==> config.mk <==
export PLATFORM = asap7
export DESIGN_NAME = open_list_arbiter
export DESIGN_NICKNAME = d
export VERILOG_FILES = /design/src/rtl/open_list_arbiter.sv
export SDC_FILE = /design/constraint.sdc
export NUM_CORES = 1
export LEC_CHECK = 0
export ABC_AREA = 1
export BUFFER_PORTS_ARGS = -buffer_cell BUFx2_ASAP7_75t_R
export CAP_MARGIN = 20
export CORE_UTILIZATION = 38
export CORNER = TC
export DETAILED_ROUTE_END_ITERATION = 10
export SETUP_SLACK_MARGIN = 10.0
export SYNTH_ARGS = -nofsm -noshare
export SYNTH_HDL_FRONTEND = slang
export SYNTH_SLANG_ARGS = --single-unit
==> constraint.sdc <==
# times in ps, capacitances in fF
create_clock -name CLK -period 815 [get_ports CLK]
set_input_delay 163 -clock CLK [delete_from_list [all_inputs] [get_ports CLK]]
set_output_delay 163 -clock CLK [all_outputs]
set_load 5 [all_outputs]
==> src/rtl/open_list_arbiter.sv <==
// open_list_arbiter: round-robin sequencer sharing one systolic min-priority open-list queue between NUM_REQ requesters
// Ports:
//   CLK, RST                      clock, asynchronous active-high reset
//   req_valid/req_op/req_data     per-requester request (op 01 push, 10 pop, 11 replace, 00 no-op)
//   req_ready                     one-hot grant, combinational in IDLE
//   resp_valid/resp_data/resp_err one-hot completion pulse with head value or error
//   q_wrt/q_read/q_node_f         queue strobes and data in, driven only in ISSUE
//   q_full/q_empty/q_head_f       queue status and current minimum
//   busy                          operation in flight
module open_list_arbiter #(
   parameter int NUM_REQ       = 4,
   parameter int DATA_WIDTH    = 32,
   parameter int SETTLE_CYCLES = 1
) (
   input  logic                          CLK,
   input  logic                          RST,
   input  logic [NUM_REQ-1:0]            req_valid,
   input  logic [2*NUM_REQ-1:0]          req_op,
   input  logic [DATA_WIDTH*NUM_REQ-1:0] req_data,
   output logic [NUM_REQ-1:0]            req_ready,
   output logic [NUM_REQ-1:0]            resp_valid,
   output logic [DATA_WIDTH-1:0]         resp_data,
   output logic                          resp_err,
   output logic                          q_wrt,
   output logic                          q_read,
   output logic [DATA_WIDTH-1:0]         q_node_f,
   input  logic                          q_full,
   input  logic                          q_empty,
   input  logic [DATA_WIDTH-1:0]         q_head_f,
   output logic                          busy
);
   localparam int IW = NUM_REQ > 1 ? $clog2(NUM_REQ) : 1;
   localparam int CW = SETTLE_CYCLES > 1 ? $clog2(SETTLE_CYCLES + 1) : 1;
   typedef enum logic [1:0] {IDLE, ISSUE, SETTLE} state_t;
   state_t          st;
   logic [IW-1:0]   rr_ptr, win, who;
   logic [1:0]      op;
   logic [CW-1:0]   cnt;
   logic            any, is_push, is_pop;
   // scan downward so the lowest offset from rr_ptr is the final assignment
   always_comb begin
      win = '0;
      any = 1'b0;
      for (int i = NUM_REQ - 1; i >= 0; i--) begin
         if (req_valid[(int'(rr_ptr) + i) % NUM_REQ]) begin
            win = IW'((int'(rr_ptr) + i) % NUM_REQ);
            any = 1'b1;
         end
      end
   end
   assign req_ready = (st == IDLE && any && !RST) ? (NUM_REQ'(1) << win) : '0;
   assign is_push   = op == 2'b01;
   assign is_pop    = op == 2'b10;
   // strobes decode from state so an asynchronous reset cuts them off at once
   assign q_wrt     = st == ISSUE && op[0] && !(is_push && q_full);
   assign q_read    = st == ISSUE && op[1] && !(is_pop && q_empty);
   assign busy      = st != IDLE;
   always_ff @(posedge CLK or posedge RST) begin
      if (RST) begin
         st         <= IDLE;
         rr_ptr     <= '0;
         cnt        <= '0;
         who        <= '0;
         op         <= '0;
         q_node_f   <= '0;
         resp_valid <= '0;
         resp_data  <= '1;
         resp_err   <= 1'b0;
      end else begin
         resp_valid <= '0;
         if (st == IDLE && any) begin
            who      <= win;
            op       <= req_op[2*int'(win) +: 2];
            q_node_f <= req_data[DATA_WIDTH*int'(win) +: DATA_WIDTH];
            rr_ptr   <= IW'((int'(win) + 1) % NUM_REQ);
            st       <= ISSUE;
         end else if (st == ISSUE) begin
            resp_valid[who] <= 1'b1;
            resp_err        <= (is_push && q_full) || (is_pop && q_empty);
            // only pop/replace on a non-empty queue return a real head
            resp_data       <= (op[1] && !q_empty) ? q_head_f : '1;
            cnt             <= CW'(SETTLE_CYCLES - 1);
            st              <= SETTLE;
         end else if (st == SETTLE) begin
            cnt <= cnt - CW'(1);
            if (cnt == '0) st <= IDLE;
         end
      end
   end
endmodule

==> results of run 1 <==
==> routing by layer <==
| layer | wire length [µm] | GRT usage (%) |
|---|---|---|
| M3 | 941 | 15.7 |
| M4 | 319 | 5.76 |
| M7 | 0 | 0 |
| M6 | 0 | 0 |
| M5 | 139 | 4.15 |
| M2 | 828 | 20.5 |
==> final cells by class <==
cell class,count,area share (%)
tie,78,3.09
tap,110,2.90
timing repair buffer,262,17.5
clock buffer,11,1.20
multi-input combinational,438,44.2
sequential,78,26.8
clock inverter,4,0.317
inverter,101,4.05
==> critical path, cell delays in order, from the launching register on <==
cell and delay (ps):
DFFASRHQNx1 131, INVx2 47, NAND2x1 30, AOI21x1 18, NOR2x1 22, OAI21x1 25
NAND2x2 65, NAND2x1 35, NOR2x1 55, AND3x1 39, BUFx2 29
==> worst paths after layout <==
check,startpoint,end,slack [ps],depth (start not counted)
worst max-delay path,rr_ptr[0]$_DFFE_PP0P_,req_ready[1],84,10
worst min-delay path,who[0]$_DFFE_PP0P_,resp_valid[0]$_DFF_PP0_,66,1
worst max register to register,rr_ptr[0]$_DFFE_PP0P_,op[1]$_DFFE_PP0P_,254,11
worst min register to register,who[0]$_DFFE_PP0P_,resp_valid[0]$_DFF_PP0_,66,1
max in group asynchronous,RST,resp_data[24]$_DFFE_PP1P_,520,3
min in group asynchronous,RST,q_node_f[19]$_DFFE_PP0P_,120,2
==> through the flow <==
step,util [%],instance area (µm²),cells,worst slack [ps]
after CTS,49.4,110,1082,77.2
final,49.4,110,1082,84.3
after global placement,48.6,109,1067,137
after floorplan,-,90.4,745,94.3
after global routing,49.4,110,1082,54.5
after detailed placement,48.6,109,1067,134
==> cells by family (layout without fill, tap and decap cells) <==
| kind of cell | Yosys count | after routing | share of synthesized area [%] |
|---|---|---|---|
| buf+inv | 151 | 378 | 9.91 |
| simple gates | 187 | 187 | 24.2 |
| xor+xnor | 2 | 2 | 0.385 |
| compound gates | 249 | 249 | 31.5 |
| other cells | 1 | 78 | 0.0502 |
| flops | 78 | 78 | 34.0 |
==> cells in the mapped netlist, drive strengths merged <==
cell type	instances
AND2	6
NAND3	58
AOI21	109
OA21	35
XNOR2	1
XOR2	1
OR3	1
BUF	50
NOR3	1
NAND2	21
OR4	1
INV	101
OA211	1
AO21	37
OAI21	67
DFFASRHQN	78
TIEHI	1
AND3	13
NOR2	85
AND4	1
==> state kept, by name, summed over array words and instances (netlist names) <==
signal,flops
rr_ptr,2
st,2
op,2
resp_data,32
q_node_f,32
resp_valid,4
resp_err,1
cnt,1
who,2
==> results.json, run 1 <==
{
  "die_w_um": 17.1,
  "path_clk_slew_ps": 26,
  "hp-class": "flip-flop to flip-flop",
  "gr-total-overflow": 0,
  "pin_count": 252,
  "antenna_left": 0,
  "grt_max_degree": 59,
  "critPathArrivalTime_ps": 568,
  "nNetsFinal": 1144,
  "grt_pass1_wl_um": 3480,
  "cts_tree": "done",
  "yosys.area.top_type": "DFFASRHQNx1",
  "final_common_cell": "BUFx2",
  "min_period_over_period_pct": 89.7,
  "final_cell_mix": "251 x BUFx2, 109 x AOI21x1, 98 x INVx1",
  "status": "finished, final reports clean",
  "multi_input_area_um2": 48.8,
  "htreeDepth": 3,
  "maxSlewViolCount": 0,
  "syn_avg_cell_area_um2": 0.130,
  "synth_area_leaders": "DFFASRHQNx1 34%, AOI21x1 15%, NAND3x1 11%",
  "grt.total_usage_pct": 9.24,
  "start_kind": "flip-flop",
  "drive_gt1_share_pct": 33.8,
  "path_class": "flip-flop to output pin",
  "rsz0062_at_grt": "false",
  "yosysWarnings": 1,
  "synthCells": 668,
  "cts_setup_buffers": 0,
  "ys_seq_area_share_pct": 34.0,
  "cts-buffers-inserted": 9,
  "tns_ps": 0,
  "fillers": 1320,
  "routed_wirelength_um": 2230,
  "period_minus_slack_ps": 731,
  "area_growth_pct": 26.9,
  "drc_errors": 0,
  "root_buffer": "BUFx4",
  "drt_iter0_markers": 114,
  "place.gp.congestion": 0.556,
  "diodes": 0,
  "cts_hold_buf": 0,
  "synthDistinctLibCells": 27,
  "clk_latency_ps": 65,
  "clock_sinks": 78,
  "skew_ps": 3.84,
  "crit_required_ps": 652,
  "portBuffers": 251,
  "endpoint_kind": "output pin",
  "fp-row-count": 55,
  "final_hold_viol_count": 0,
  "die_h_um": 17.1,
  "crit_fanout": 20,
  "syn-cell-area_um2": 87.1,
  "die_area_um2": 294,
  "drv_cap": 0,
  "relSlewSlack_pct": 20.1,
  "cts_buffer_depth": 2,
  "core_area_um2": 224,
  "first_pass_iters": 3,
  "dp_hpwl_um": 1720,
  "initial_core_util_pct": 38.9,
  "grt_pass1_vias": 6700,
  "synth_top_area_share_pct": 34.0,
  "tightest_slew_ps": 256,
  "vias": 6982,
  "finalSetupViolations": 0,
  "cts_resized": 0,
  "timing.fmax_ghz": 1.37,
  "ys_seq_elements": 78,
  "wire_per_inst_um": 2.06,
  "holdWs_ps": 65.6,
  "vias_per_cell": 6.45,
  "regArea_um2": 29.6
}
Power of run 1 is left out: the tool's default activity adds up to more than one toggle a clock period on the data nets, which glitch-free logic cannot reach.
==> run 2, diff against run 1 <==
--- a/config.mk
+++ b/config.mk
@@ -5,12 +5,12 @@
 export SDC_FILE = /design/constraint.sdc
 export NUM_CORES = 1
 export LEC_CHECK = 0
-export ABC_AREA = 1
 export BUFFER_PORTS_ARGS = -buffer_cell BUFx2_ASAP7_75t_R
 export CAP_MARGIN = 20
-export CORE_UTILIZATION = 38
+export CORE_UTILIZATION = 49
 export CORNER = TC
 export DETAILED_ROUTE_END_ITERATION = 10
+export PLACE_DENSITY = 0.83
 export SETUP_SLACK_MARGIN = 10.0
 export SYNTH_ARGS = -nofsm -noshare
 export SYNTH_HDL_FRONTEND = slang
==> results.json, run 2 <==
{
  "period_minus_slack_ps": 573,
  "synthDistinctLibCells": 26,
  "clk_latency_ps": 64,
  "worstPathCellList": "BUFx2 > OR2x2 > OR3x1 > AND3x1 > AND3x1 > BUFx2",
  "tightest_slew_ps": 297,
  "endpoint_kind": "output pin",
  "dp_hpwl_um": 1470,
  "place.gp.congestion": 0.580,
  "min_period_over_period_pct": 70.3,
  "grt_max_degree": 56,
  "initial_core_util_pct": 50.5,
  "wl_m3_um": 879,
  "fin_util_pct": 66.9,
  "dpl_cell_area_um2": 90.3,
  "crit_fanout": 21,
  "ys_seq_elements": 78,
  "start_kind": "input pin",
  "p_leak_nw": 65.6,
  "nNetsFinal": 946,
  "drt_iter0_markers": 216,
  "status": "finished, final reports clean",
  "yosysMostFrequentCell": "INVx1",
  "antenna_left": 0,
  "synthFlopType": "DFFASRHQNx1",
  "setup_ws_ps": 242,
  "rsz0062_at_grt": "false",
  "synth_top_area_share_pct": 42.5,
  "final_hold_viol_count": 0,
  "total_power_mw": 0.692,
  "root_buffer": "BUFx4",
  "syn_avg_cell_area_um2": 0.147,
  "power_density_nw_per_um2": 7500,
  "skew_ps": 4.52,
  "drive_gt1_share_pct": 59.5,
  "cts-buffers-inserted": 9,
  "die_h_um": 13.9,
  "ys_seq_area_share_pct": 42.5,
  "htreeDepth": 3,
  "routed_wirelength_um": 1950,
  "reg_top3": "q_node_f (32), resp_data (32), resp_valid (4)",
  "wire_per_inst_um": 2.26,
  "synthCells": 473,
  "path_buf_inv": 2,
  "gr-total-overflow": 0,
  "vias_per_cell": 7.48,
  "postLayoutCellArea_um2": 92.3,
  "final_common_cell": "BUFx2",
  "async_flop_share_pct": 100,
  "die_area_um2": 194,
  "clock_sinks": 78,
  "finalSetupViolations": 0,
  "syn-cell-area_um2": 69.6,
  "yosysWarnings": 1,
  "yosys.area.top_type": "DFFASRHQNx1",
  "portBuffers": 251,
  "drv_cap": 0,
  "holdWs_ps": 56.5,
  "maxSlewViolCount": 0,
  "grt_pass1_vias": 6116,
  "synth_area_leaders": "DFFASRHQNx1 42%, OA22x2 14%, OA211x2 12%",
  "cts_tree": "done",
  "relSlewSlack_pct": 7.22,
  "hp-class": "flip-flop to flip-flop",
  "grt_pass1_wl_um": 2980,
  "instances_no_fill": 861,
  "tns_ps": 0,
  "timing.fmax_ghz": 1.75,
  "crit_family": "simple AND/OR/NAND/NOR gates",
  "die_w_um": 13.9,
  "core_area_um2": 138,
  "m2_length_um": 620,
  "critical_path.max_stage_delay_ps": 92,
  "path_clk_slew_ps": 26,
  "final_cell_mix": "251 x BUFx2, 81 x INVx1, 78 x DFFASRHQNx1, 78 x TIEHIx1, 74 x OA211x2",
  "fp-row-count": 43,
  "pin_count": 252,
  "first_pass_iters": 4,
  "critPathArrivalTime_ps": 410,
  "area_growth_pct": 32.6,
  "grt.total_usage_pct": 12.0,
  "cts_resized": 0,
  "ir_worst_vdd_v": 0.00254,
  "wl_m4_um": 328,
  "crit_required_ps": 652,
  "critical-path-slowest-cell": "AND3x1",
  "synth.top_cells.by_count": "82 x INVx1, 78 x DFFASRHQNx1, 74 x OA211x2",
  "path_class": "input pin to output pin",
  "cts_hold_buf": 0,
  "drc_errors": 0,
  "vias": 6439,
  "place_ws_ps": 249,
  "diodes": 0,
  "cts_buffer_depth": 2,
  "dp_cells": 845,
  "cts_setup_buffers": 0
}
run 2: worst reg2reg max path: cells and delay by family, from the launching register on:
kind,cells,stage delay (ps)
buffers and inverters,1,35
and+or+nand+nor,1,116
DFF,1,99
AOI/OAI and AO/OA,3,113
run 2: cell type report:
type / instances / area, µm²
Fill cell: 716 / 45.6
Multi-Input combinational cell: 264 / 32.5
Sequential cell: 78 / 29.6
Timing Repair Buffer: 255 / 18.6
Inverter: 84 / 3.73
Tie cell: 78 / 3.41
Tap cell: 86 / 2.51
Clock buffer: 10 / 1.09
Clock inverter: 6 / 0.860
run 2: path summary, 6_finish.rpt:
path,cells past startpoint,start,end,slack (ps)
min in group asynchronous,2,RST,q_node_f[16]$_DFFE_PP0P_,116
max,6,req_valid[0],req_ready[1],242
min reg2reg,1,resp_err$_DFFE_PP0P_,resp_err$_DFFE_PP0P_,56
min,1,resp_err$_DFFE_PP0P_,resp_err$_DFFE_PP0P_,56
max reg2reg,5,rr_ptr[1]$_DFFE_PP0P_,q_node_f[23]$_DFFE_PP0P_,434
max in group asynchronous,3,RST,resp_data[10]$_DFFE_PP1P_,512
run 2: where the power goes:
group | total (mW) | switching, mW | internal [mW]
clock network | 0.0735 | 0.0446 | 0.0289
logic | 0.417 | 0.231 | 0.186
registers | 0.202 | 0.0238 | 0.178
total | 0.692 | 0.299 | 0.393
run 2: cells by family after synthesis:
kind of cell / count (synthesis) / synth area share, %
AND/OR/NAND/NOR: 29 / 3.75
AO/OA/AOI/OAI: 234 / 42.7
flip-flops: 78 / 42.5
XOR/XNOR: 1 / 0.230
buffers and inverters: 130 / 10.8
other: 1 / 0.0629
run 2: routing by layer:
| layer | global-route usage, % | up-vias | share of wire (%) |
|---|---|---|---|
| M4 | 5.03 | 142 | 17 |
| M2 | 26.3 | 3351 | 32 |
| M1 | - | 2274 | - |
| M6 | 0 | 0 | 0 |
| M7 | 0 | - | 0 |
| M3 | 23.5 | 672 | 45 |
| M5 | 4.49 | 0 | 6.2 |
Note: power is estimated with default switching activity, not from simulation.
==> run 3, diff against run 2 <==
--- a/config.mk
+++ b/config.mk
@@ -7,10 +7,10 @@
 export LEC_CHECK = 0
 export BUFFER_PORTS_ARGS = -buffer_cell BUFx2_ASAP7_75t_R
 export CAP_MARGIN = 20
-export CORE_UTILIZATION = 49
+export CORE_UTILIZATION = 44
 export CORNER = TC
 export DETAILED_ROUTE_END_ITERATION = 10
-export PLACE_DENSITY = 0.83
+export PLACE_DENSITY = 0.78
 export SETUP_SLACK_MARGIN = 10.0
 export SYNTH_ARGS = -nofsm -noshare
 export SYNTH_HDL_FRONTEND = slang
==> constraint.sdc (replaced) <==
# times in ps, capacitances in fF
create_clock -name CLK -period 490 [get_ports CLK]
set_input_delay 98 -clock CLK [delete_from_list [all_inputs] [get_ports CLK]]
set_output_delay 98 -clock CLK [all_outputs]
set_load 5 [all_outputs]
==> results.json, run 3 (same netlist as run 2, synthesis figures left out) <==
{
  "status": "finished, final reports clean",
  "ir_worst_vdd_v": 0.00341,
  "portBuffers": 251,
  "root_buffer": "BUFx4",
  "cts_tree": "done",
  "tightest_slew_ps": 187,
  "die_w_um": 14.6,
  "drv_cap": 0,
  "rsz0062_at_grt": "false",
  "min_period_over_period_pct": 92.2,
  "grt_max_degree": 36,
  "p_leak_nw": 66.6,
  "gr-total-overflow": 0,
  "htreeDepth": 3,
  "finalSetupViolations": 0,
  "critPathArrivalTime_ps": 354,
  "final_common_cell": "BUFx2",
  "drc_errors": 0,
  "cts_setup_buffers": 0,
  "vias_per_cell": 7.30,
  "cts_hold_buf": 0,
  "drive_gt1_share_pct": 59.9,
  "area_growth_pct": 33.6,
  "path_class": "flip-flop to output pin",
  "wire_per_inst_um": 2.24,
  "reg_top3": "q_node_f (32), resp_data (32), resp_valid (4)",
  "pin_count": 252,
  "routed_wirelength_um": 1960,
  "vias": 6385,
  "cts_resized": 0,
  "die_area_um2": 212,
  "clock_sinks": 78,
  "clk_latency_ps": 63,
  "first_pass_iters": 4,
  "hp-class": "input pin to asynchronous set/reset pin",
  "crit_required_ps": 392,
  "grt.total_usage_pct": 10.9,
  "relSlewSlack_pct": 41.6,
  "cts_buffer_depth": 2,
  "fp-row-count": 46,
  "final_hold_viol_count": 0,
  "cts-buffers-inserted": 9,
  "drt_iter0_markers": 234,
  "path_clk_slew_ps": 26,
  "grt_pass1_wl_um": 3000,
  "timing.fmax_ghz": 2.21,
  "crit_fanout": 11,
  "die_h_um": 14.6,
  "tns_ps": 0,
  "place.gp.congestion": 0.578,
  "fillers": 825,
  "dpl_cell_area_um2": 91.3,
  "final_cell_mix": "252 x BUFx2, 81 x INVx1, 78 x DFFASRHQNx1, 78 x TIEHIx1, 74 x OA211x2",
  "power_density_nw_per_um2": 12400,
  "antenna_left": 0,
  "endpoint_kind": "output pin",
  "total_power_mw": 1.15,
  "nNetsFinal": 954,
  "maxSlewViolCount": 0,
  "diodes": 0,
  "core_area_um2": 156,
  "dp_hpwl_um": 1500,
  "grt_pass1_vias": 6185,
  "period_minus_slack_ps": 452,
  "postLayoutCellArea_um2": 93.0,
  "initial_core_util_pct": 44.7,
  "skew_ps": 3.89,
  "start_kind": "flip-flop"
}
==> run 3: final timing paths <==
kind | startpoint | end | slack, ps | cells past startpoint
setup reg to reg | rr_ptr[0]$_DFFE_PP0P_ | q_node_f[23]$_DFFE_PP0P_ | 123 | 5
min in group CLK | q_head_f[3] | resp_data[3]$_DFFE_PP1P_ | 56 | 2
setup / recovery | rr_ptr[1]$_DFFE_PP0P_ | req_ready[1] | 38 | 5
hold reg to reg | resp_err$_DFFE_PP0P_ | resp_err$_DFFE_PP0P_ | 57 | 1
hold / removal | RST | q_node_f[13]$_DFFE_PP0P_ | 44 | 2
max in group asynchronous | RST | resp_data[7]$_DFFE_PP1P_ | 299 | 3
==> run 3: metal layers <==
layer  share of wire [%]  GRT usage, %  up-vias  wire length (µm)
M7                     0             0        -                 0
M6                     0             0        0                 0
M5                   7.3          4.66        0               143
M4                    16          4.94      147               318
M3                    45          21.5      678               881
M2                    32          22.8     3270               620
M1                     -             -     2290                 -
==> run 3: final cells by class <==
type                       instances  area [µm²]  area share, %
timing repair buffer             263        19.4           20.9
inverter                          84        3.73           4.01
clock inverter                     4       0.350          0.376
multi-input combinational        264        32.5           34.9
clock buffer                      12        1.37           1.47
sequential                        78        29.6           31.8
tie                               78        3.41           3.67
tap                               92        2.68           2.88
==> run 3: metrics by stage <==
step                utilization (%)  hold slack [ps]  setup slack (ps)  std cells
floorplan                         -             56.0              72.8        550
global placement               58.7             58.1               110        859
detailed placement             58.7             58.6               108        859
CTS                            59.8             44.2              41.4        875
global route                   59.8             41.9              28.7        875
finish                         59.8             44.3              38.3        875
==> run 3: report_power, final <==
| group | leakage, nW | switching (mW) | internal [mW] |
|---|---|---|---|
| clock network | 2.10 | 0.0669 | 0.0544 |
| registers | 14.8 | 0.0394 | 0.297 |
| logic | 49.7 | 0.386 | 0.312 |
| total | 66.6 | 0.492 | 0.663 |
==> run 3: worst max-delay path, stage by stage, from the launching register on <==
cell	delay (ps)
DFFASRHQNx1	98
INVx2	33
AO21x1	31
AOI221x1	56
AND3x1	38
BUFx2	29
